This run uses the ASAP7 PDK with modified .lib files. The gates' delay, capacitance and power values were changed, so the results differ from those of the original ASAP7. The other PDK files (.lef, .gds, wire RC) are unchanged.

`src/rtl/pipe_pkg.sv`:
```
`default_nettype none
// +--------------------------------------------------------------------+
// | pipe_pkg: constants and beat type shared by every pipeline stage     |
// | Rev 1.0                                                              |
// +--------------------------------------------------------------------+
package pipe_pkg;

   localparam int          PIPE_DATA_W = 32;
   localparam int          PIPE_SIDE_W = 8;
   localparam int unsigned PC_STEP     = 4;

   // sll $0,$0,0 encodes as all zeros
   localparam logic [PIPE_DATA_W-1:0] NOP_IR  = 32'h0000_0000;
   localparam logic [PIPE_DATA_W-1:0] PC_INIT = 32'h0000_0000;

   typedef struct packed {
      logic [PIPE_DATA_W-1:0] ir;
      logic [PIPE_DATA_W-1:0] pc;
      logic [PIPE_DATA_W-1:0] pc4;
      logic [PIPE_SIDE_W-1:0] side;
   } pipe_beat_t;

endpackage
`default_nettype wire

```
`src/rtl/pipe_stage_reg_if.sv`:
```
`default_nettype none
// +--------------------------------------------------------------------+
// | pipe_stage_reg_if: upstream/downstream handshake and beat fields     |
// | Rev 1.0                                                              |
// +--------------------------------------------------------------------+
interface pipe_stage_reg_if #(
   parameter int DATA_W = 32,
   parameter int SIDE_W = 8,
   parameter int CNT_W  = 16
);
   logic              in_valid;
   logic              in_ready;
   logic [DATA_W-1:0] in_ir;
   logic [DATA_W-1:0] in_pc;
   logic [SIDE_W-1:0] in_side;
   logic              stall;
   logic              flush;
   logic              out_valid;
   logic              out_ready;
   logic [DATA_W-1:0] out_ir;
   logic [DATA_W-1:0] out_pc;
   logic [DATA_W-1:0] out_pc4;
   logic [SIDE_W-1:0] out_side;
   logic [CNT_W-1:0]  bubble_cnt;

   modport slave (
      input  in_valid, in_ir, in_pc, in_side, stall, flush, out_ready,
      output in_ready, out_valid, out_ir, out_pc, out_pc4, out_side, bubble_cnt
   );

   modport master (
      output in_valid, in_ir, in_pc, in_side, stall, flush, out_ready,
      input  in_ready, out_valid, out_ir, out_pc, out_pc4, out_side, bubble_cnt
   );
endinterface
`default_nettype wire

```
`src/rtl/pipe_skid_entry.sv`:
```
`default_nettype none
// +--------------------------------------------------------------------+
// | pipe_skid_entry: one valid bit plus beat register, load/clear/flush  |
// | Rev 1.0                                                              |
// +--------------------------------------------------------------------+
module pipe_skid_entry #(
   parameter int            W        = 104,
   parameter logic [W-1:0]  RST_DATA = '0
) (
   input  wire logic         clk,
   input  wire logic         reset,
   input  wire logic         i_flush,
   input  wire logic         i_load,
   input  wire logic         i_clear,
   input  wire logic [W-1:0] i_data,
   output logic              o_valid,
   output logic [W-1:0]      o_data
);
   logic         r_valid;
   logic [W-1:0] r_data;

   // Clearing alone keeps the data; only reset and flush restore the idle beat
   always_ff @(posedge clk) begin
      if (!reset || i_flush) begin
         r_valid <= 1'b0;
         r_data  <= RST_DATA;
      end else if (i_load) begin
         r_valid <= 1'b1;
         r_data  <= i_data;
      end else if (i_clear) begin
         r_valid <= 1'b0;
      end
   end

   assign o_valid = r_valid;
   assign o_data  = r_data;
endmodule
`default_nettype wire

```
`src/rtl/pipe_stage_reg.sv`:
```
`default_nettype none
// +--------------------------------------------------------------------+
// | pipe_stage_reg: stage register with skid buffer, stall, flush        |
// | Rev 1.0                                                              |
// +--------------------------------------------------------------------+
module pipe_stage_reg #(
   parameter int                DATA_W  = 32,
   parameter int                SIDE_W  = 8,
   parameter logic [DATA_W-1:0] NOP_IR  = DATA_W'(pipe_pkg::NOP_IR),
   parameter logic [DATA_W-1:0] PC_INIT = DATA_W'(pipe_pkg::PC_INIT),
   parameter int                CNT_W   = 16
) (
   input  wire logic       clk,
   input  wire logic       reset,
   pipe_stage_reg_if.slave bus
);
   import pipe_pkg::*;

   localparam int                BEAT_W   = 3 * DATA_W + SIDE_W;
   localparam logic [BEAT_W-1:0] RST_BEAT =
      {NOP_IR, PC_INIT, PC_INIT + DATA_W'(PC_STEP), {SIDE_W{1'b0}}};

   logic              w_main_valid;
   logic              w_skid_valid;
   logic [BEAT_W-1:0] w_main_beat;
   logic [BEAT_W-1:0] w_skid_beat;
   logic [BEAT_W-1:0] w_in_beat;
   logic [BEAT_W-1:0] w_main_src;
   logic              w_accept;
   logic              w_drain;
   logic              w_main_load;
   logic              w_main_clear;
   logic              w_skid_load;
   logic              w_skid_clear;
   logic [CNT_W-1:0]  r_bubble_cnt;

   assign w_in_beat = {bus.in_ir, bus.in_pc, bus.in_pc + DATA_W'(PC_STEP), bus.in_side};
   assign w_accept  = bus.in_valid && !w_skid_valid;
   assign w_drain   = w_main_valid && bus.out_ready && !bus.stall;

   // Skid is only ever occupied behind a held main entry, so in_ready = !skid.valid
   always_comb begin
      w_main_load  = 1'b0;
      w_main_clear = 1'b0;
      w_main_src   = w_in_beat;
      w_skid_load  = 1'b0;
      w_skid_clear = 1'b0;
      if (!bus.flush) begin
         if (w_drain && w_skid_valid) begin
            w_main_load  = 1'b1;
            w_main_src   = w_skid_beat;
            w_skid_clear = 1'b1;
         end else if (w_drain || !w_main_valid) begin
            w_main_load  = w_accept;
            w_main_clear = !w_accept;
         end else if (w_accept) begin
            w_skid_load  = 1'b1;
         end
      end
   end

   pipe_skid_entry #(.W(BEAT_W), .RST_DATA(RST_BEAT)) u_main (
      .clk     (clk),
      .reset   (reset),
      .i_flush (bus.flush),
      .i_load  (w_main_load),
      .i_clear (w_main_clear),
      .i_data  (w_main_src),
      .o_valid (w_main_valid),
      .o_data  (w_main_beat)
   );

   pipe_skid_entry #(.W(BEAT_W), .RST_DATA(RST_BEAT)) u_skid (
      .clk     (clk),
      .reset   (reset),
      .i_flush (bus.flush),
      .i_load  (w_skid_load),
      .i_clear (w_skid_clear),
      .i_data  (w_in_beat),
      .o_valid (w_skid_valid),
      .o_data  (w_skid_beat)
   );

   always_ff @(posedge clk) begin
      if (!reset) begin
         r_bubble_cnt <= '0;
      end else if (!w_main_valid && (r_bubble_cnt != {CNT_W{1'b1}})) begin
         r_bubble_cnt <= r_bubble_cnt + 1'b1;
      end
   end

   assign bus.in_ready   = !w_skid_valid;
   assign bus.out_valid  = w_main_valid;
   assign {bus.out_ir, bus.out_pc, bus.out_pc4, bus.out_side} = w_main_beat;
   assign bus.bubble_cnt = r_bubble_cnt;
endmodule
`default_nettype wire
```
`src/flat_wrapper.sv`:
```
// flat-port wrapper written by rule: the top's interface ports become plain ports
module pipe_stage_reg_flat import pipe_pkg::*;
#(
   parameter int                DATA_W  = 32,
   parameter int                SIDE_W  = 8,
   parameter logic [DATA_W-1:0] NOP_IR  = DATA_W'(pipe_pkg::NOP_IR),
   parameter logic [DATA_W-1:0] PC_INIT = DATA_W'(pipe_pkg::PC_INIT),
   parameter int                CNT_W   = 16
)
  (clk, reset, bus_in_valid, bus_in_ir, bus_in_pc, bus_in_side, bus_stall, bus_flush, bus_out_ready, bus_in_ready, bus_out_valid, bus_out_ir, bus_out_pc, bus_out_pc4, bus_out_side, bus_bubble_cnt);
  pipe_stage_reg_if #(.DATA_W(DATA_W), .SIDE_W(SIDE_W), .CNT_W(CNT_W)) bus_i ();
  input  wire logic clk;
  input  wire logic reset;
  input wire logic [$bits(bus_i.in_valid)-1:0] bus_in_valid;
  input wire logic [$bits(bus_i.in_ir)-1:0] bus_in_ir;
  input wire logic [$bits(bus_i.in_pc)-1:0] bus_in_pc;
  input wire logic [$bits(bus_i.in_side)-1:0] bus_in_side;
  input wire logic [$bits(bus_i.stall)-1:0] bus_stall;
  input wire logic [$bits(bus_i.flush)-1:0] bus_flush;
  input wire logic [$bits(bus_i.out_ready)-1:0] bus_out_ready;
  output wire logic [$bits(bus_i.in_ready)-1:0] bus_in_ready;
  output wire logic [$bits(bus_i.out_valid)-1:0] bus_out_valid;
  output wire logic [$bits(bus_i.out_ir)-1:0] bus_out_ir;
  output wire logic [$bits(bus_i.out_pc)-1:0] bus_out_pc;
  output wire logic [$bits(bus_i.out_pc4)-1:0] bus_out_pc4;
  output wire logic [$bits(bus_i.out_side)-1:0] bus_out_side;
  output wire logic [$bits(bus_i.bubble_cnt)-1:0] bus_bubble_cnt;
  assign bus_i.in_valid = bus_in_valid;
  assign bus_i.in_ir = bus_in_ir;
  assign bus_i.in_pc = bus_in_pc;
  assign bus_i.in_side = bus_in_side;
  assign bus_i.stall = bus_stall;
  assign bus_i.flush = bus_flush;
  assign bus_i.out_ready = bus_out_ready;
  assign bus_in_ready = bus_i.in_ready;
  assign bus_out_valid = bus_i.out_valid;
  assign bus_out_ir = bus_i.out_ir;
  assign bus_out_pc = bus_i.out_pc;
  assign bus_out_pc4 = bus_i.out_pc4;
  assign bus_out_side = bus_i.out_side;
  assign bus_bubble_cnt = bus_i.bubble_cnt;
  pipe_stage_reg #(.DATA_W(DATA_W), .SIDE_W(SIDE_W), .NOP_IR(NOP_IR), .PC_INIT(PC_INIT), .CNT_W(CNT_W)) u_core (.clk(clk), .reset(reset), .bus(bus_i));
endmodule
```
`config.mk`:
```
export PLATFORM = asap7
export DESIGN_NAME = pipe_stage_reg_flat
export DESIGN_NICKNAME = d
export VERILOG_FILES = /design/src/rtl/pipe_pkg.sv /design/src/rtl/pipe_stage_reg_if.sv /design/src/rtl/pipe_skid_entry.sv /design/src/rtl/pipe_stage_reg.sv /design/src/flat_wrapper.sv
export SDC_FILE = /design/constraint.sdc
export NUM_CORES = 1
export LEC_CHECK = 0
export BUFFER_PORTS_ARGS = -buffer_cell BUFx2_ASAP7_75t_R
export CORE_ASPECT_RATIO = 1.5
export CORE_MARGIN = 0.75
export CORE_UTILIZATION = 57
export CORNER = TC
export CTS_BUF_LIST = BUFx16f_ASAP7_75t_R
export CTS_CLUSTER_SIZE = 30
export DETAILED_ROUTE_END_ITERATION = 10
export PLACE_DENSITY = 0.82
export SETUP_SLACK_MARGIN = 40.0
export SLEW_MARGIN = 5
export SYNTH_ARGS = -nofsm -noshare
export SYNTH_HDL_FRONTEND = slang
export SYNTH_SLANG_ARGS = --single-unit
export TC_NLDM_LIB_FILES = /design/modified/asap7sc7p5t_AO_RVT_TT_nldm_211120.lib /design/modified/asap7sc7p5t_INVBUF_RVT_TT_nldm_220122.lib /design/modified/asap7sc7p5t_OA_RVT_TT_nldm_211120.lib /design/modified/asap7sc7p5t_SIMPLE_RVT_TT_nldm_211120.lib /design/modified/asap7sc7p5t_SEQ_RVT_TT_nldm_220123.lib
```
`constraint.sdc`:
```
# times in ps, capacitances in fF
create_clock -name clk -period 305 [get_ports clk]
set_input_delay 30.5 -clock clk [delete_from_list [all_inputs] [get_ports clk]]
set_output_delay 30.5 -clock clk [all_outputs]
set_load 2 [all_outputs]
```
`asap7_excerpts/config.mk`:
```
# From asap7/config.mk (excerpt)
# The design's config.mk overrides what is set with ?=.
export DONT_USE_CELLS          = *x1p*_ASAP7* *xp*_ASAP7*
export DONT_USE_CELLS          += SDF* ICG*
export IO_PLACER_H             ?= M4
export IO_PLACER_V             ?= M5
export MIN_ROUTING_LAYER       ?= M2
export MIN_CLK_ROUTING_LAYER   ?= M4
export MAX_ROUTING_LAYER       ?= M7
```
`asap7_excerpts/tech.lef`:
```
# From asap7/lef/asap7_tech_1x_201209.lef (excerpt)
LAYER M1
  TYPE ROUTING ;
  DIRECTION VERTICAL ;
  PITCH 0.036 ;
  WIDTH 0.018 ;
END M1
LAYER M2
  TYPE ROUTING ;
  DIRECTION HORIZONTAL ;
  WIDTH 0.018 ;
  PITCH 0.045 0.036 ;
END M2
LAYER M3
  TYPE ROUTING ;
  DIRECTION VERTICAL ;
  PITCH 0.036 ;
  WIDTH 0.018 ;
END M3
LAYER M4
  TYPE ROUTING ;
  DIRECTION HORIZONTAL ;
  PITCH 0.048 ;
  WIDTH 0.024 ;
END M4
LAYER M5
  TYPE ROUTING ;
  DIRECTION VERTICAL ;
  PITCH 0.048 ;
  WIDTH 0.024 ;
END M5
LAYER M6
  TYPE ROUTING ;
  DIRECTION HORIZONTAL ;
  PITCH 0.064 ;
  WIDTH 0.032 ;
END M6
LAYER M7
  TYPE ROUTING ;
  DIRECTION VERTICAL ;
  PITCH 0.064 ;
  WIDTH 0.032 ;
  TYPE ROUTING ;
  DIRECTION VERTICAL ;
END M7
# From asap7/lef/asap7sc7p5t_28_R_1x_220121a.lef (excerpt)
SITE asap7sc7p5t
  CLASS CORE ;
  SIZE 0.054 BY 0.270 ;
END asap7sc7p5t
```
`asap7_excerpts/setRC.tcl`:
```
# From asap7/setRC.tcl (excerpt)
# kohm/um and fF/um, for estimates until the routed wires are extracted.
set_layer_rc -layer M2 -resistance 4.62311E-02 -capacitance 1.84542E-01
set_layer_rc -layer M3 -resistance 3.63251E-02 -capacitance 1.53955E-01
set_layer_rc -layer M4 -resistance 2.03083E-02 -capacitance 1.89434E-01
set_layer_rc -layer M5 -resistance 1.93005E-02 -capacitance 1.71593E-01
set_layer_rc -layer M6 -resistance 1.18619E-02 -capacitance 1.76146E-01
set_layer_rc -layer M7 -resistance 1.25311E-02 -capacitance 1.47030E-01
set_wire_rc -signal -resistance 3.23151E-02 -capacitance 1.73323E-01
set_wire_rc -clock -resistance 5.13971E-02 -capacitance 1.44549E-01
```
`asap7_excerpts/modified/cells.lib`:
```
/* modified .lib (not the original values) */
/* An excerpt, not the whole library; the values are the modified ones that the flow read. Cells:
   for some kinds of gate, the type with the most total area after synthesis (run 1). It also covers
   part of the worst setup path after synthesis (run 1). Delay tables are given for some arcs of
   that path, cut to the rows and columns near its slews and loads. Of an arc's conditions, only
   those that set its delay on the path are kept. The other tables are samples, cut to their first
   index points. All files have the units and conditions of the first. Other cells, attributes and
   tables are omitted. */
/* /design/modified/asap7sc7p5t_AO_RVT_TT_nldm_211120.lib (modified) */
library (asap7sc7p5t_AO_RVT_TT_nldm_211120) {
  delay_model : table_lookup;
  capacitive_load_unit (1,ff);
  leakage_power_unit : "1pW";
  time_unit : "1ps";
  voltage_unit : "1V";
  input_threshold_pct_fall : 50;
  input_threshold_pct_rise : 50;
  nom_voltage : 0.7;
  output_threshold_pct_fall : 50;
  output_threshold_pct_rise : 50;
  slew_lower_threshold_pct_fall : 10;
  slew_lower_threshold_pct_rise : 10;
  slew_upper_threshold_pct_fall : 90;
  slew_upper_threshold_pct_rise : 90;
  lu_table_template (delay_template_7x7_x1) {
    variable_1 : input_net_transition;
    variable_2 : total_output_net_capacitance;
  }
  cell (AOI211x1_ASAP7_75t_R) {
    area : 0.17496;
    leakage_power () {
      value : 83.5781;
    }
    pin (Y) {
      direction : output;
      function : "(!A1 * !B * !C) + (!A2 * !B * !C)";
      timing () {
        related_pin : "A1";
        timing_sense : negative_unate;
        timing_type : combinational;
        cell_rise (delay_template_7x7_x1) {
          index_1 ("5, 10");
          index_2 ("0.72, 1.44");
          values ( \
            "7.83821, 10.314", \
            "8.60698, 11.0895" \
          );
        }
      }
    }
    pin (A1) {
      direction : input;
      capacitance : 0.657082;
    }
    pin (A2) {
      direction : input;
      capacitance : 0.724046;
    }
    pin (B) {
      direction : input;
      capacitance : 0.704538;
    }
    pin (C) {
      direction : input;
      capacitance : 0.771352;
    }
  }
}
/* /design/modified/asap7sc7p5t_INVBUF_RVT_TT_nldm_220122.lib (modified) */
library (asap7sc7p5t_INVBUF_RVT_TT_nldm_211120) {
  lu_table_template (delay_template_7x7_x1) {
    variable_1 : input_net_transition;
    variable_2 : total_output_net_capacitance;
  }
  cell (BUFx2_ASAP7_75t_R) {
    area : 0.0729;
    leakage_power () {
      value : 196.453;
    }
    pin (Y) {
      direction : output;
      function : "A";
      timing () {
        related_pin : "A";
        timing_sense : positive_unate;
        timing_type : combinational;
        cell_rise (delay_template_7x7_x1) {
          index_1 ("5, 10");
          index_2 ("1.44, 2.88");
          values ( \
            "11.1404, 13.3216", \
            "12.3098, 14.4451" \
          );
        }
      }
    }
    pin (A) {
      direction : input;
      capacitance : 0.614421;
    }
  }
  cell (INVx1_ASAP7_75t_R) {
    area : 0.04374;
    leakage_power () {
      value : 68.0412;
    }
    pin (Y) {
      direction : output;
      function : "!A";
      timing () {
        related_pin : "A";
        timing_sense : negative_unate;
        timing_type : combinational;
        cell_rise (delay_template_7x7_x1) {
          index_1 ("5, 10");
          index_2 ("0.72, 1.44");
          values ( \
            "6.35458, 9.05395", \
            "8.00341, 10.6866" \
          );
        }
      }
    }
    pin (A) {
      direction : input;
      capacitance : 0.737714;
    }
  }
}
/* /design/modified/asap7sc7p5t_OA_RVT_TT_nldm_211120.lib (modified) */
library (asap7sc7p5t_OA_RVT_TT_nldm_211120) {
  lu_table_template (delay_template_7x7_x1) {
    variable_1 : input_net_transition;
    variable_2 : total_output_net_capacitance;
  }
  power_lut_template (power_template_7x7_x1) {
    variable_1 : input_transition_time;
    variable_2 : total_output_net_capacitance;
  }
  cell (OA211x2_ASAP7_75t_R) {
    area : 0.11664;
    leakage_power () {
      value : 202.811;
    }
    pin (Y) {
      direction : output;
      function : "(A1 * B * C) + (A2 * B * C)";
      timing () {
        related_pin : "A1";
        timing_sense : positive_unate;
        timing_type : combinational;
        cell_rise (delay_template_7x7_x1) {
          index_1 ("5, 10, 20");
          index_2 ("1.44, 2.88, 5.76");
          values ( \
            "15.369, 17.8149, 21.8986", \
            "16.1922, 18.6412, 22.72", \
            "18.0004, 20.4405, 24.5073" \
          );
        }
      }
      internal_power () {
        related_pin : "C";
        when : "(!A1 * A2 * B)";
        rise_power (power_template_7x7_x1) {
          index_1 ("5, 10, 20");
          index_2 ("1.44, 2.88, 5.76");
          values ( \
            "0.0985235, 0.10176, 0.105895", \
            "0.0974916, 0.100801, 0.10522", \
            "0.0967567, 0.099812, 0.103965" \
          );
        }
      }
    }
    pin (A1) {
      direction : input;
      capacitance : 0.566187;
    }
    pin (A2) {
      direction : input;
      capacitance : 0.599613;
    }
    pin (B) {
      direction : input;
      capacitance : 0.456822;
    }
    pin (C) {
      direction : input;
      capacitance : 0.469167;
    }
  }
}
/* /design/modified/asap7sc7p5t_SIMPLE_RVT_TT_nldm_211120.lib (modified) */
library (asap7sc7p5t_SIMPLE_RVT_TT_nldm_211120) {
  lu_table_template (delay_template_7x7_x1) {
    variable_1 : input_net_transition;
    variable_2 : total_output_net_capacitance;
  }
  power_lut_template (power_template_7x7_x1) {
    variable_1 : input_transition_time;
    variable_2 : total_output_net_capacitance;
  }
  cell (AND2x4_ASAP7_75t_R) {
    area : 0.1458;
    pin (Y) {
      direction : output;
      function : "(A * B)";
      timing () {
        related_pin : "B";
        timing_sense : positive_unate;
        timing_type : combinational;
        cell_rise (delay_template_7x7_x1) {
          index_1 ("5, 10");
          index_2 ("2.88, 5.76");
          values ( \
            "17.3683, 20.7094", \
            "18.7664, 22.096" \
          );
        }
      }
    }
    pin (A) {
      direction : input;
      capacitance : 1.18647;
    }
    pin (B) {
      direction : input;
      capacitance : 1.14424;
    }
  }
  cell (AND4x1_ASAP7_75t_R) {
    area : 0.10206;
    leakage_power () {
      value : 83.8363;
    }
    pin (Y) {
      direction : output;
      function : "(A * B * C * D)";
    }
    pin (A) {
      direction : input;
      capacitance : 0.689759;
    }
    pin (B) {
      direction : input;
      capacitance : 0.640924;
    }
    pin (C) {
      direction : input;
      capacitance : 0.637193;
    }
    pin (D) {
      direction : input;
      capacitance : 0.658624;
    }
  }
  cell (NAND2x1_ASAP7_75t_R) {
    area : 0.08748;
    leakage_power () {
      value : 82.112;
    }
    pin (Y) {
      direction : output;
      function : "(!A) + (!B)";
      internal_power () {
        related_pin : "B";
        rise_power (power_template_7x7_x1) {
          index_1 ("5, 10");
          index_2 ("0.72, 1.44, 2.88");
          values ( \
            "0.186139, 0.193544, 0.199541", \
            "0.178816, 0.184618, 0.191328" \
          );
        }
      }
    }
    pin (A) {
      direction : input;
      capacitance : 1.16842;
    }
    pin (B) {
      direction : input;
      capacitance : 1.16859;
    }
  }
  cell (NAND2x2_ASAP7_75t_R) {
    area : 0.1458;
    pin (Y) {
      direction : output;
      function : "(!A) + (!B)";
      timing () {
        related_pin : "B";
        timing_sense : negative_unate;
        timing_type : combinational;
        cell_rise (delay_template_7x7_x1) {
          index_1 ("10, 20, 40");
          index_2 ("2.88, 5.76, 11.52, 23.04");
          values ( \
            "12.0111, 17.3002, 27.7376, 48.3382", \
            "15.2274, 20.5213, 30.9133, 51.6414", \
            "20.3818, 27.0739, 37.8106, 58.3511" \
          );
        }
      }
    }
    pin (A) {
      direction : input;
      capacitance : 2.26802;
    }
    pin (B) {
      direction : input;
      capacitance : 2.40663;
    }
  }
  cell (NOR2x1_ASAP7_75t_R) {
    area : 0.08748;
    leakage_power () {
      value : 68.9328;
    }
    pin (Y) {
      direction : output;
      function : "(!A * !B)";
      timing () {
        related_pin : "A";
        timing_sense : negative_unate;
        timing_type : combinational;
        cell_rise (delay_template_7x7_x1) {
          index_1 ("5, 10");
          index_2 ("0.72, 1.44, 2.88");
          values ( \
            "5.22283, 6.80169, 9.91205", \
            "6.06898, 7.66029, 10.7868" \
          );
        }
      }
    }
    pin (A) {
      direction : input;
      capacitance : 0.921251;
    }
    pin (B) {
      direction : input;
      capacitance : 0.935806;
    }
  }
  cell (OR2x2_ASAP7_75t_R) {
    area : 0.08748;
    leakage_power () {
      value : 213.264;
    }
    pin (Y) {
      direction : output;
      function : "(A) + (B)";
    }
    pin (A) {
      direction : input;
      capacitance : 0.532053;
    }
    pin (B) {
      direction : input;
      capacitance : 0.546802;
    }
  }
  cell (OR5x1_ASAP7_75t_R) {
    area : 0.11664;
    pin (Y) {
      direction : output;
      function : "(A) + (B) + (C) + (D) + (E)";
      timing () {
        related_pin : "D";
        timing_sense : positive_unate;
        timing_type : combinational;
        cell_fall (delay_template_7x7_x1) {
          index_1 ("10, 20, 40, 80");
          index_2 ("2.88, 5.76");
          values ( \
            "57.0473, 68.8044", \
            "59.055, 70.7944", \
            "62.5607, 74.3016", \
            "68.2476, 80.1196" \
          );
        }
      }
    }
    pin (A) {
      direction : input;
      capacitance : 0.542494;
    }
    pin (B) {
      direction : input;
      capacitance : 0.49315;
    }
    pin (C) {
      direction : input;
      capacitance : 0.491406;
    }
    pin (D) {
      direction : input;
      capacitance : 0.492068;
    }
    pin (E) {
      direction : input;
      capacitance : 0.531241;
    }
  }
  cell (XNOR2x2_ASAP7_75t_R) {
    area : 0.16038;
    pin (Y) {
      direction : output;
      function : "(A * B) + (!A * !B)";
      timing () {
        related_pin : "B";
        timing_sense : positive_unate;
        timing_type : combinational;
        when : "A";
        cell_rise (delay_template_7x7_x1) {
          index_1 ("40, 80");
          index_2 ("1.44, 2.88, 5.76");
          values ( \
            "23.1132, 25.7748, 30.2931", \
            "28.8007, 31.5151, 36.1159" \
          );
        }
      }
    }
    pin (A) {
      direction : input;
      capacitance : 1.03101;
    }
    pin (B) {
      direction : input;
      capacitance : 0.996769;
    }
  }
  cell (XOR2x2_ASAP7_75t_R) {
    area : 0.16038;
    leakage_power () {
      value : 306.298;
    }
    pin (Y) {
      direction : output;
      function : "(A * !B) + (!A * B)";
    }
    pin (A) {
      direction : input;
      capacitance : 0.976087;
    }
    pin (B) {
      direction : input;
      capacitance : 1.03035;
    }
  }
}
/* /design/modified/asap7sc7p5t_SEQ_RVT_TT_nldm_220123.lib (modified) */
library (asap7sc7p5t_SEQ_RVT_TT_nldm_220123) {
  lu_table_template (delay_template_7x7) {
    variable_1 : input_net_transition;
    variable_2 : total_output_net_capacitance;
  }
  power_lut_template (passive_power_template_7x1) {
    variable_1 : input_transition_time;
  }
  cell (DFFHQNx1_ASAP7_75t_R) {
    area : 0.2916;
    leakage_power () {
      value : 388.256;
    }
    pin (QN) {
      direction : output;
      function : "IQN";
      timing () {
        related_pin : "CLK";
        timing_sense : non_unate;
        timing_type : rising_edge;
        cell_fall (delay_template_7x7) {
          index_1 ("5, 10, 20");
          index_2 ("1.44, 2.88, 5.76");
          values ( \
            "38.9844, 45.3876, 54.9558", \
            "40.3222, 46.726, 56.2945", \
            "42.8423, 49.2448, 58.8158" \
          );
        }
      }
    }
    pin (CLK) {
      direction : input;
      capacitance : 0.531704;
      internal_power () {
        when : "(!D * !QN)";
        fall_power (passive_power_template_7x1) {
          index_1 ("5, 10");
          values ( \
            "0.378732, 0.376467" \
          );
        }
      }
    }
    pin (D) {
      direction : input;
      capacitance : 0.625881;
    }
    ff (IQN,IQNN) {
      clocked_on : "CLK";
      next_state : "!D";
    }
  }
}
```
(results with the modified .lib)
# --- After elaboration in Yosys (flattened, before gate mapping) ---
# Index checks and enable logic that the tools add are counted.
totals:
  reg_bits: 226
  in_bits: 78
  wordCells: 40
classes:
  addsub: 2
  n_eq_ne: 1
  muxes: 18
  n_reduce_logical: 14
op_table:
  columns: ["op", "count"]
  rows:
  - ["two-way mux 104 bit", 2]
  - ["adder 32 x 3 -> 32 bit, second input constant", 1]
  - ["adder 16 x 1 -> 16 bit, second input constant", 1]
  - ["two-way mux 1 bit", 16]
  - ["!= test 16 bit, second input constant", 1]
  - ["logical AND 1 bit", 5]
  - ["zero test 1 bit", 5]
  - ["nonzero test 2 bit", 2]
  - ["logical OR 1 bit", 2]

# --- Depth between registers and ports, before layout ---
# Gate-level depths: netlist (run 1).
depth:
  word_depth: 8
  depth_mapped: 8
  depth_no_buf: 5

# --- Modules after synthesis ---
# A second synthesis (run 1) with hierarchy kept.
hier_totals:
  hier_cells: 1326
  hier_area_um2: 162.669
modules_own_cells:
  columns: ["module", "instances", "cells_each", "area_per_inst_um2", "seq_area_each_um2"]
  rows:
  - ["pipe_skid_entry", 2, 457, 60.157, 30.618]
  - ["pipe_stage_reg", 1, 412, 42.355, 4.666]

# --- Least setup slack after synthesis (run 1) ---
# OpenSTA, ideal clock, no wires.
synth_timing:
  path_type: "register to register"
  start: "reg u_core.r_bubble_cnt[11] (netlist: u_core.bus.bubble_cnt[11])"
  end: "reg u_core.r_bubble_cnt[0] (netlist: u_core.bus.bubble_cnt[0])"
  arrival_time_ps: 237.3
  t_required_ps: 294.3
  path_slack_ps: 57.0
  path_stages_with_launch: 6
  period_less_slack_ps: 248.0
  path_cell_list: "DFFHQNx1 -> OR5x1 -> OR5x1 -> NAND2x2 -> XNOR2x2 -> AND2x4"
synth_via:
  elab_chain_len: 2
synth_rtl:
  columns: ["element", "line_no", "text"]
  rows:
  - ["start, declared", "pipe_stage_reg.sv:35", "logic [CNT_W-1:0] r_bubble_cnt;"]
  - ["start signal, assigned", "pipe_stage_reg.sv:88", "r_bubble_cnt <= r_bubble_cnt + 1'b1;"]
  - ["!= test 16 bit", "pipe_stage_reg.sv:87", "end else if (!w_main_valid && (r_bubble_cnt != {CNT_W{1'b1}})) begin"]
  - ["logical AND 1 bit", "pipe_stage_reg.sv:87", null]
# Every way passes these cells.
# A chain may end at the register's enable or synchronous reset.

# --- Worst setup path in the final report (run 1) ---
layout_timing:
  start: "reg u_core.r_bubble_cnt[7] (netlist: u_core.bus.bubble_cnt[7])"
  end: "reg u_core.r_bubble_cnt[0] (netlist: u_core.bus.bubble_cnt[0])"
# The elaborated chain is that of the path after synthesis.

# --- Cells and area after synthesis (run 1), for the excerpt's cell types ---
synth_cells_by_type:
  columns: ["cell", "count", "total_area_um2"]
  rows:
  - ["DFFHQNx1", 222, 64.735]
  - ["OA211x2", 207, 24.144]
  - ["NAND2x1", 192, 16.796]
  - ["AOI211x1", 76, 13.297]
  - ["BUFx2", 103, 7.509]
  - ["INVx1", 136, 5.949]
  - ["XOR2x2", 23, 3.689]
  - ["AND4x1", 23, 2.347]
  - ["OR2x2", 13, 1.137]
  - ["XNOR2x2", 7, 1.123]
  - ["NOR2x1", 6, 0.525]
  - ["OR5x1", 3, 0.350]
  - ["AND2x4", 2, 0.292]
  - ["NAND2x2", 1, 0.146]
  - ["types not in the excerpt (19)", 95, 10.570]
  - ["all cells", 1109, 152.609]

# --- Slew, load and delay along the worst setup path after synthesis (run 1) ---
# OpenSTA, ideal clock, no wires.
synth_launch:
  path_type: "register to register"
  launch_clock_arrival_ps: 0.0
synth_arcs:
  columns: ["cell", "arc", "edges", "input_transition_ps", "load_fF", "cell_delay_ps"]
  rows:
  - ["DFFHQNx1", "CLK->QN", "rise->fall", 0.0, 3.01, 44.5]
  - ["OR5x1", "E->Y", "fall->fall", 27.6, 3.52, 63.4]
  - ["OR5x1", "D->Y", "fall->fall", 35.3, 3.03, 62.4]
  - ["NAND2x2", "B->Y", "fall->rise", 32.2, 7.81, 28.3]
  - ["XNOR2x2", "B->Y", "rise->rise", 43.0, 1.14, 23.0]
  - ["AND2x4", "B->Y", "rise->rise", 8.4, 0.63, 15.7]
synth_capture:
  arrival_time_ps: 237.3
  t_required_ps: 294.3
  path_slack_ps: 57.0

(results with the modified .lib)
==> out/qor.yml, run 1 <==
outcome:
  status: "finished clean"
floorplanning:
  dieArea_um2: 320
  die-height_um: 21.5
  ioPinCount: 200
  start_util_pct: 57.3
  row_count: 74
  core_area_um2: 266
  die-width_um: 14.9
timing:
  finalSetupViolCount: 0
  fin_crit_ps: 262
  max_slew.worst_pin.slew_ps: 149
  rsz0062_at_grt: "true"
  post-route-period-util_pct: 85.8
  fin_skew_ps: 6.43
  fmax_ghz: 3.82
  hold-worst-slack_ps: 2.18
  finalSetupTns_ps: 0
  maxSlewViolCount: 0
  finalHoldViolations: 0
  relSlewSlack_pct: 53.3
setup_path:
  critPathSlowestCell: "OR5x1"
  endpoint_kind: "register"
  critical_path.top_delay_family: "simple AND/OR/NAND/NOR gates"
  crit_top_cell: "OR5x1"
  cp_max_fo: 9
  crit_required_ps: 348
  start_kind: "register"
  worstSetupPathType: "reg2reg"
  crit_arrival_ps: 305
  cp_cell_sequence: "OR5x1, OR5x1, NAND2x2, XNOR2x2, AND2x4"
  path_buf_inv: 0
  slowest_delay_ps: 65
clock_tree:
  clk_latency_ps: 46
  cts_made_buffers: 12
  clock-sinks: 222
  clock-root-buffer: "BUFx16f"
  clock_path_buffers: 3
  tritoncts: "built"
  clk_pin_slew_ps: 17
  cts_max_level: 1
routing:
  totalWireLength_mm: 3.08
  ant_nets: 0
  drc_errors: 0
  first_pass_iters: 4
  drtIter0Drc: 367
  m2Wirelength_mm: 1.08
  vias: 10729
  top_layer: "M5"
  wl_per_cell_um: 2.19
  m3_length_mm: 1.65
  routed_via_density: 7.65
  wl_m4_um: 236
synth:
  syn_area_um2: 153
  synth_flop_cell: "DFFHQNx1"
  yosys.area.top_type: "DFFHQNx1"
  synth_cells: 1109
  syn_nets: 1187
  synth_cell_types: 33
  netlist.area_leader.share_pct: 42.4
  synth.avg_cell_area_um2: 0.138
  ys_warn_count: 1
  ys_ff_latch: 222
  ys_seq_area_share_pct: 42.4
  synthTopCellsByArea: "DFFHQNx1, OA211x2, NAND2x1"
  synthArstFlopShare_pct: 0
placement:
  port_buffers: 199
  place_area_um2: 167
  gp_congestion: 0.568
  hpwl_mm: 2.08
global_routing:
  grt_pass1_wl_mm: 4.92
  grt_start_max_net_pins: 107
  grtUsageTotal_pct: 11.4
  grt_pass1_vias: 10151
  grt-ovfl-total: 0
final_layout:
  final_common_cell: "DFFHQNx1"
  fin_util_pct: 64.8
  fillers: 1286
  diodes: 0
  drive_gt1_share_pct: 41.6
  syn_to_final_growth_pct: 13.1
  fin_nets: 1326
  fin_area_um2: 173
  final_cell_mix: "DFFHQNx1, OA211x2, BUFx2"
worst_hold_path:
  hold_path_class: "in2reg"
power_and_ir_drop:
  p_leak_nw: 214
  powerDensity_mw_per_mm2: 8410
  vdd_drop_max_mv: 4.16
run:
  max-cap-violations: 0
[flip-flops by register name (all words and copies together) (netlist names)]
name and cells:
u_core.u_main.o_data 102, u_core.u_skid.o_data 102, u_core.bus.bubble_cnt 16, u_core.u_main.o_valid 1, u_core.u_skid.o_valid 1
[final cells by class]
type | instances | area [um^2] | share of cell area [%]
inverter | 137 | 6.01 | 3.48
clock inverter | 5 | 0.642 | 0.372
multi-input combinational | 644 | 74.1 | 42.9
clock buffer | 15 | 4.81 | 2.79
sequential | 222 | 64.7 | 37.5
timing repair buffer | 231 | 17.9 | 10.4
tap | 148 | 4.32 | 2.50
[cells in the mapped netlist (6+ instances only)]
cell type,count
AND3x1,13
OR2x2,13
AO32x1,9
OA211x2,207
AOI211x1,76
AND5x1,9
BUFx2,103
XOR2x2,23
DFFHQNx1,222
OR3x1,11
AND4x1,23
NOR2x1,6
AOI22x1,13
NAND2x1,192
OA21x2,6
AND2x2,7
XNOR2x2,7
INVx1,136
[path summary, 6_finish.rpt]
kind,from,endpoint,slack (ps),cells after the start
hold / removal,bus_in_ir[7],u_core.u_skid.o_data[79]$_SDFFE_PP0P_,2,2
hold reg to reg,u_core.u_main.o_data[91]$_SDFFE_PP0P_,u_core.u_main.o_data[91]$_SDFFE_PP0P_,40,1
setup / recovery,u_core.bus.bubble_cnt[7]$_SDFFE_PN0P_,u_core.bus.bubble_cnt[0]$_SDFFE_PN0P_,43,5
setup reg to reg,u_core.bus.bubble_cnt[7]$_SDFFE_PN0P_,u_core.bus.bubble_cnt[0]$_SDFFE_PN0P_,43,5
[layer usage]
layer  vias up  track usage, %
M7           -               0
M6           0               0
M5           0            2.66
M4         139            2.43
M3         611            25.6
M2        5852            24.2
M1        4127               -
[metrics by stage]
step           setup slack, ps  instances  power (mW)
2_1_floorplan             57.0       1109       0.731
3_3_place_gp              32.3       1376       0.788
3_5_place_dp              30.7       1376       0.790
4_1_cts                   41.8       1396        1.45
5_1_grt                   37.6       1402        1.48
6_report                  43.4       1402        1.45
[repair_timing]
action,CTS,global route
pin swaps,1,2
setup buffers,0,6
gates resized for setup,1,1
hold buffers,0,0
endpoints found under the setup margin,5,31
[cell families after synthesis]
group	synth area share, %
and+or+nand+nor	17.1
DFF	42.4
AOI/OAI and AO/OA	28.1
buffers and inverters	9.03
xor gates and xnor gates	3.38
[report_power, final]
| group | internal [mW] | switching, mW | total, mW |
|---|---|---|---|
| combinational | 0.0670 | 0.105 | 0.172 |
| sequential | 0.588 | 0.0132 | 0.602 |
| clock | 0.330 | 0.348 | 0.678 |
| total | 0.985 | 0.466 | 1.45 |
(Power assumes the default switching activity.)
==> run 2: changes to the inputs <==
--- a/config.mk
+++ b/config.mk
@@ -6,14 +6,16 @@
 export NUM_CORES = 1
 export LEC_CHECK = 0
 export BUFFER_PORTS_ARGS = -buffer_cell BUFx2_ASAP7_75t_R
-export CORE_ASPECT_RATIO = 1.5
+export CELL_PAD_IN_SITES_DETAIL_PLACEMENT = 0
+export CELL_PAD_IN_SITES_GLOBAL_PLACEMENT = 1
+export CORE_ASPECT_RATIO = 1.75
 export CORE_MARGIN = 0.75
-export CORE_UTILIZATION = 57
+export CORE_UTILIZATION = 45
 export CORNER = TC
 export CTS_BUF_LIST = BUFx16f_ASAP7_75t_R
 export CTS_CLUSTER_SIZE = 30
 export DETAILED_ROUTE_END_ITERATION = 10
-export PLACE_DENSITY = 0.82
+export PLACE_DENSITY_LB_ADDON = 0.1
 export SETUP_SLACK_MARGIN = 40.0
 export SLEW_MARGIN = 5
 export SYNTH_ARGS = -nofsm -noshare
(results with the modified .lib)
==> run 2 against run 1 <==
Against the previous run:
- sequential cell count did not move
- clock power fell by 10%
- fmax fell by 1.9%
- hold slack improved by 1.1 ps
==> out/qor.yml, run 2 (synthesis results as in run 1) <==
setup_path:
  rr_worst_depth: 6  # was 5
  endpoint_kind: "register"  # unchanged
  timing.rr.start: "u_core.u_main.o_valid$_SDFFE_PP0P_"  # was u_core.bus.bubble_cnt[7]$_SDFFE_PN0P_
  cp_max_fo: 52  # was 9
  crit_arrival_ps: 299  # was 305 ps
  rr_endpoint: "u_core.u_main.o_data[89]$_SDFFE_PP0P_"  # was u_core.bus.bubble_cnt[0]$_SDFFE_PN0P_
  start_kind: "register"  # unchanged
  worstSetupPathType: "reg2reg"  # unchanged
  r2r_slack_ps: 38  # was 43 ps
  crit_start: "u_core.u_main.o_valid$_SDFFE_PP0P_"  # was u_core.bus.bubble_cnt[7]$_SDFFE_PN0P_
  crit_required_ps: 337  # was 348 ps
final_layout:
  drive_gt1_share_pct: 41.2  # was 41.6%
  final_cell_mix: "DFFHQNx1, OA211x2, BUFx2"  # unchanged
  fin_nets: 1322  # was 1,326
  diodes: 0  # unchanged
  final_common_cell: "DFFHQNx1"  # unchanged
  syn_to_final_growth_pct: 12.8  # was 13.1%
timing:
  fin_skew_ps: 6.14  # was 6.43 ps
  fin_crit_ps: 267  # was 262 ps
  finalSetupTns_ps: 0  # unchanged
  finalHoldViolations: 0  # unchanged
  post-route-period-util_pct: 87.4  # was 85.8%
  maxSlewViolCount: 0  # unchanged
  finalSetupViolCount: 0  # unchanged
  relSlewSlack_pct: 59.3  # was 53.3%
  fmax_ghz: 3.75  # was 3.82 GHz
  max_slew.worst_pin.slew_ps: 130  # was 149 ps
  hold-worst-slack_ps: 3.30  # was 2.18 ps
  rsz0062_at_grt: "true"  # unchanged
worst_hold_path:
  hold_path_class: "in2reg"  # unchanged
  hp-start: "bus_in_pc[1]"  # was bus_in_ir[7]
  holdPathStages: 2  # unchanged
  min_to: "u_core.u_skid.o_data[41]$_SDFFE_PP0P_"  # was u_core.u_skid.o_data[79]$_SDFFE_PP0P_
floorplanning:
  dieArea_um2: 399  # was 320 um^2
  die-height_um: 25.9  # was 21.5 um
  core_area_um2: 337  # was 266 um^2
  ioPinCount: 200  # unchanged
  start_util_pct: 45.3  # was 57.3%
  row_count: 90  # was 74
  die-width_um: 15.4  # was 14.9 um
clock_tree:
  clk_latency_ps: 46  # about the same
  tritoncts: "built"  # unchanged
  clock-sinks: 222  # unchanged
  clk_pin_slew_ps: 19  # was 17 ps
  cts_max_level: 1  # unchanged
  cts-hold-fix-buffers: 0  # unchanged
  cts_made_buffers: 12  # unchanged
  clock-root-buffer: "BUFx16f"  # unchanged
  clock_path_buffers: 3  # unchanged
routing:
  drc_errors: 0  # unchanged
  totalWireLength_mm: 3.26  # was 3.08 mm
  first_pass_iters: 4  # unchanged
  wl_per_cell_um: 2.28  # was 2.19 um
  drtIter0Drc: 285  # was 367
  routed_via_density: 7.31  # was 7.65
  vias: 10447  # was 10,729
  ant_nets: 0  # unchanged
power_and_ir_drop:
  vdd_drop_max_mv: 3.61  # was 4.16 mV
  powerDensity_mw_per_mm2: 8020  # was 8410 mW/mm^2
  p_leak_nw: 211  # was 214 nW
global_routing:
  grtUsageTotal_pct: 9.62  # was 11.4%
  grt_start_max_net_pins: 74  # was 107
  grt_pass1_wl_mm: 5.06  # was 4.92 mm
  grt_pass1_vias: 9665  # was 10,151
  grt-ovfl-total: 0  # unchanged
placement:
  hpwl_mm: 2.15  # was 2.08 mm
  port_buffers: 199  # unchanged
  gp_congestion: 0.539  # was 0.568
outcome:
  status: "finished clean"  # unchanged
run:
  max-cap-violations: 0  # unchanged
-- run 2: cell count changes in the layout (fill, tap and decap cells not counted) --
cell,delta
BUFx3,-5
INVx6,-2
BUFx6f,+1
BUFx10,-1
BUFx2,+1
INVx1,+2
INVx3,+1
BUFx16f,-2
INVx2,+1
CKINVDCx8,-1
-- run 2: power by group --
group / total [mW] / switching [mW] / internal, mW / leakage [nW]
clock network: 0.608 / 0.324 / 0.284 / 9.88
logic: 0.170 / 0.105 / 0.0654 / 118
registers: 0.602 / 0.0132 / 0.589 / 82.6
total: 1.38 / 0.441 / 0.938 / 211
-- run 2: per-layer routing --
layer  wire length [um]  vias up  GRT usage (%)
M5                  104        0           2.38
M7                    0        -              0
M6                    0        0              0
M4                  221      106           2.22
M2                 1300     5745           22.3
M3                 1630      479           19.9
M1                    -     4117              -
-- run 2: critical path, stage by stage (launching register included) --
cell and delay, ps:
DFFHQNx2 63, OR2x2 31, OR4x1 42, BUFx6f 18, BUFx6f 19, OA211x2 34, AOI211x1 8
-- run 2: how the worst max path moves through the flow --
| stage | to | slack (ps) | cells after the start |
|---|---|---|---|
| final | u_core.u_main.o_data[89]$_SDFFE_PP0P_ | 38 | 6 |
| after global routing | u_core.bus.bubble_cnt[0]$_SDFFE_PN0P_ | 37 | 5 |
| after CTS | u_core.bus.bubble_cnt[11]$_SDFFE_PN0P_ | 41 | 5 |
| after detailed placement | u_core.bus.bubble_cnt[13]$_SDFFE_PN0P_ | 31 | 5 |
| after global placement | u_core.bus.bubble_cnt[11]$_SDFFE_PN0P_ | 30 | 5 |
| after floorplan | u_core.bus.bubble_cnt[0]$_SDFFE_PN0P_ | 57 | 5 |
-- run 2: layout make-up --
| cell class | instances | area, um^2 |
|---|---|---|
| clock inverters | 6 | 0.306 |
| fillers | 1782 | 165 |
| clock buffers | 13 | 4.17 |
| well taps | 180 | 5.25 |
| multi-input cells | 644 | 74.1 |
| inverters | 137 | 6.01 |
| repair buffers | 227 | 17.5 |
| flip-flops and latches | 222 | 64.7 |
-- run 2: timing repair --
action / 4_1_cts / 5_1_grt
pin swaps: 1 / 2
resized for setup: 1 / 1
setup buffers: 0 / 4
setup endpoints to repair: 5 / 18
-- run 2: stage by stage --
| stage | util, % | worst slack [ps] | std cells | area (um^2) | total power, mW |
|---|---|---|---|---|---|
| final | 51.0 | 38.4 | 1429 | 172 | 1.38 |
| after global routing | 51.0 | 36.8 | 1429 | 172 | 1.42 |
| after CTS | 50.9 | 41.4 | 1425 | 172 | 1.39 |
| after detailed placement | 49.6 | 30.7 | 1406 | 167 | 0.791 |
| after global placement | 49.6 | 30.0 | 1406 | 167 | 0.790 |
| after floorplan | - | 57.0 | 1109 | 153 | 0.731 |
==> run 3: changes to the inputs <==
--- a/config.mk
+++ b/config.mk
@@ -16,6 +16,7 @@
 export CTS_CLUSTER_SIZE = 30
 export DETAILED_ROUTE_END_ITERATION = 10
 export PLACE_DENSITY_LB_ADDON = 0.1
+export REMOVE_ABC_BUFFERS = 1
 export SETUP_SLACK_MARGIN = 40.0
 export SLEW_MARGIN = 5
 export SYNTH_ARGS = -nofsm -noshare
(results with the modified .lib)
==> run 3 against run 2 <==
Against the previous run:
- critical path type unchanged
- design area increased by 0.81%
- critical endpoint is now u_core.bus.bubble_cnt[0]$_SDFFE_PN0P_
- clock-buffer cell count grew 1
- hold slack lost 2.5 ps
- utilization grew 0.41 points
- power rose by 4.5%
- critical path depth shrank 1
- wire length rose by 0.74%
- via count grew 1.1%
- clock skew shrank 1.2 ps
- combinational power about the same
- sequential power barely moved
==> out/qor.yml, run 3 (synthesis results as in run 1) <==
global_routing:
  use_m3_pct: 19.9  # about the same
  grtUsageTotal_pct: 9.75  # was 9.62%
  grt_busiest_layer: "M2"  # unchanged
  grt_use_m4_pct: 2.55  # was 2.22%
  grt_start_max_net_pins: 76  # was 74
  grt_pass1_wl_mm: 5.13  # was 5.06 mm
  grt-ovfl-total: 0  # unchanged
  grt_pass1_vias: 9857  # was 9,665
  grtUsagem2_pct: 22.5  # was 22.3%
final_layout:
  fin_util_pct: 51.5  # was 51.0%
  final_common_cell: "DFFHQNx1"  # unchanged
  fin_nets: 1326  # was 1,322
  fin_area_um2: 174  # was 172 um^2
  final_cell_mix: "DFFHQNx1, OA211x2, BUFx2"  # unchanged
  fillers: 1797  # was 1,782
  syn_to_final_growth_pct: 13.7  # was 12.8%
  diodes: 0  # unchanged
  drive_gt1_share_pct: 41.5  # was 41.2%
timing:
  post-route-period-util_pct: 84.8  # was 87.4%
  rsz0062_at_grt: "false"  # was true
  maxSlewViolCount: 0  # unchanged
  relSlewSlack_pct: 63.1  # was 59.3%
  fin_crit_ps: 259  # was 267 ps
  fmax_ghz: 3.86  # was 3.75 GHz
  max_slew.worst_pin.slew_ps: 118  # was 130 ps
  finalSetupViolCount: 0  # unchanged
  finalHoldViolations: 0  # unchanged
  fin_skew_ps: 4.93  # was 6.14 ps
  finalSetupTns_ps: 0  # unchanged
floorplanning:
  row_count: 90  # unchanged
  die-height_um: 25.9  # unchanged
  dieArea_um2: 399  # unchanged
  die-width_um: 15.4  # unchanged
  start_util_pct: 45.3  # unchanged
  ioPinCount: 200  # unchanged
  core_area_um2: 337  # unchanged
clock_tree:
  cts_max_level: 1  # unchanged
  tritoncts: "built"  # unchanged
  clk_pin_slew_ps: 18  # was 19 ps
  clock-sinks: 222  # unchanged
  cts-hold-fix-buffers: 0  # unchanged
  post_cts_resized: 0  # was 1
  clock_path_buffers: 3  # unchanged
  cts_made_buffers: 13  # was 12
  clock-root-buffer: "BUFx16f"  # unchanged
  clk_latency_ps: 45  # was 46 ps
worst_hold_path:
  holdPathStages: 2  # unchanged
  hold_path_class: "in2reg"  # unchanged
setup_path:
  crit_end: "u_core.bus.bubble_cnt[0]$_SDFFE_PN0P_"  # was u_core.u_main.o_data[89]$_SDFFE_PP0P_
  start_kind: "register"  # unchanged
  r2r_slack_ps: 46  # was 38 ps
  endpoint_kind: "register"  # unchanged
  crit_required_ps: 345  # was 337 ps
  timing.rr.start: "u_core.bus.bubble_cnt[7]$_SDFFE_PN0P_"  # was u_core.u_main.o_valid$_SDFFE_PP0P_
  rr_worst_depth: 5  # was 6
  rr_endpoint: "u_core.bus.bubble_cnt[0]$_SDFFE_PN0P_"  # was u_core.u_main.o_data[89]$_SDFFE_PP0P_
  cp_max_fo: 6  # was 52
  crit_start: "u_core.bus.bubble_cnt[7]$_SDFFE_PN0P_"  # was u_core.u_main.o_valid$_SDFFE_PP0P_
  crit_arrival_ps: 299  # about the same
  worstSetupPathType: "reg2reg"  # unchanged
routing:
  wl_m4_um: 244  # was 221 um
  routed_via_density: 7.36  # was 7.31
  wl_per_cell_um: 2.29  # was 2.28 um
  ant_nets: 0  # unchanged
  m2Wirelength_mm: 1.34  # was 1.30 mm
  m3_length_mm: 1.59  # was 1.63 mm
  first_pass_iters: 4  # unchanged
  drtIter0Drc: 200  # was 285
  totalWireLength_mm: 3.28  # was 3.26 mm
  drc_errors: 0  # unchanged
  vias: 10558  # was 10,447
placement:
  gp_congestion: 0.532  # was 0.539
  port_buffers: 199  # unchanged
  place_area_um2: 167  # about the same
  hpwl_mm: 2.15  # about the same
power_and_ir_drop:
  p_leak_nw: 213  # was 211 nW
  powerDensity_mw_per_mm2: 8310  # was 8020 mW/mm^2
  totalPowerFinal_mw: 1.44  # was 1.38 mW
  vdd_drop_max_mv: 4.94  # was 3.61 mV
outcome:
  status: "finished clean"  # unchanged
run:
  max-cap-violations: 0  # unchanged
-- run 3: cell count changes in the layout (fill, tap and decap cells not counted), sizes merged --
cell / previous run / this run
INV: 143 / 142
BUF: 240 / 244
CKINVDC: 0 / 2
-- run 3: power breakdown --
part / total (mW) / switching [mW] / leakage, nW / internal, mW
registers: 0.602 / 0.0127 / 82.5 / 0.589
logic: 0.172 / 0.105 / 119 / 0.0665
clock network: 0.667 / 0.356 / 11.4 / 0.311
-- run 3: timing repair --
| item | in CTS | in global routing |
|---|---|---|
| setup buffers | 0 | 6 |
| endpoints found under the hold margin | 0 | 0 |
| setup endpoints to repair | 0 | 1 |
-- run 3: per-layer routing --
| metal | vias to the layer above | share of wire (%) |
|---|---|---|
| M1 | 4126 | - |
| M2 | 5819 | 41 |
| M3 | 516 | 49 |
| M4 | 97 | 7.4 |
| M5 | 0 | 3.1 |
| M6 | 0 | 0 |
| M7 | - | 0 |
-- run 3: cell type report --
class                   count  area [um^2]  share of cell area (%)
clock buffers              14         4.49                    2.59
clock inverters             7         1.06                   0.613
inverters                 137         6.01                    3.46
well taps                 180         5.25                    3.02
repair buffers            230         17.9                    10.3
flip-flops and latches    222         64.7                    37.3
multi-input cells         644         74.1                    42.7
-- run 3: stage by stage --
stage / setup WS, ps / cells / hold WS (ps)
floorplan: -688 / 1003 / 30.3
global placement: 45.0 / 1407 / 40.1
detailed placement: 44.7 / 1407 / 39.8
CTS: 41.0 / 1428 / 0.00612
global route: 40.2 / 1434 / 0.892
finish: 46.3 / 1434 / 0.824
-- run 3: how the worst min path moves through the flow --
stage	from	slack (ps)	end
floorplan	reset	30	u_core.bus.bubble_cnt[15]$_SDFFE_PN0P_
global placement	u_core.u_main.o_data[4]$_SDFFE_PP0P_	40	u_core.u_main.o_data[4]$_SDFFE_PP0P_
detailed placement	u_core.u_main.o_data[3]$_SDFFE_PP0P_	40	u_core.u_main.o_data[3]$_SDFFE_PP0P_
CTS	bus_in_ir[21]	0.006	u_core.u_skid.o_data[93]$_SDFFE_PP0P_
global route	bus_in_ir[7]	0.9	u_core.u_skid.o_data[79]$_SDFFE_PP0P_
finish	bus_in_ir[2]	0.8	u_core.u_skid.o_data[74]$_SDFFE_PP0P_
-- run 3: critical path, stage by stage (launching register included) --
cell	delay [ps]
DFFHQNx1	55
OR5x1	65
OR5x1	63
NAND2x2	25
XNOR2x2	28
AND2x4	16
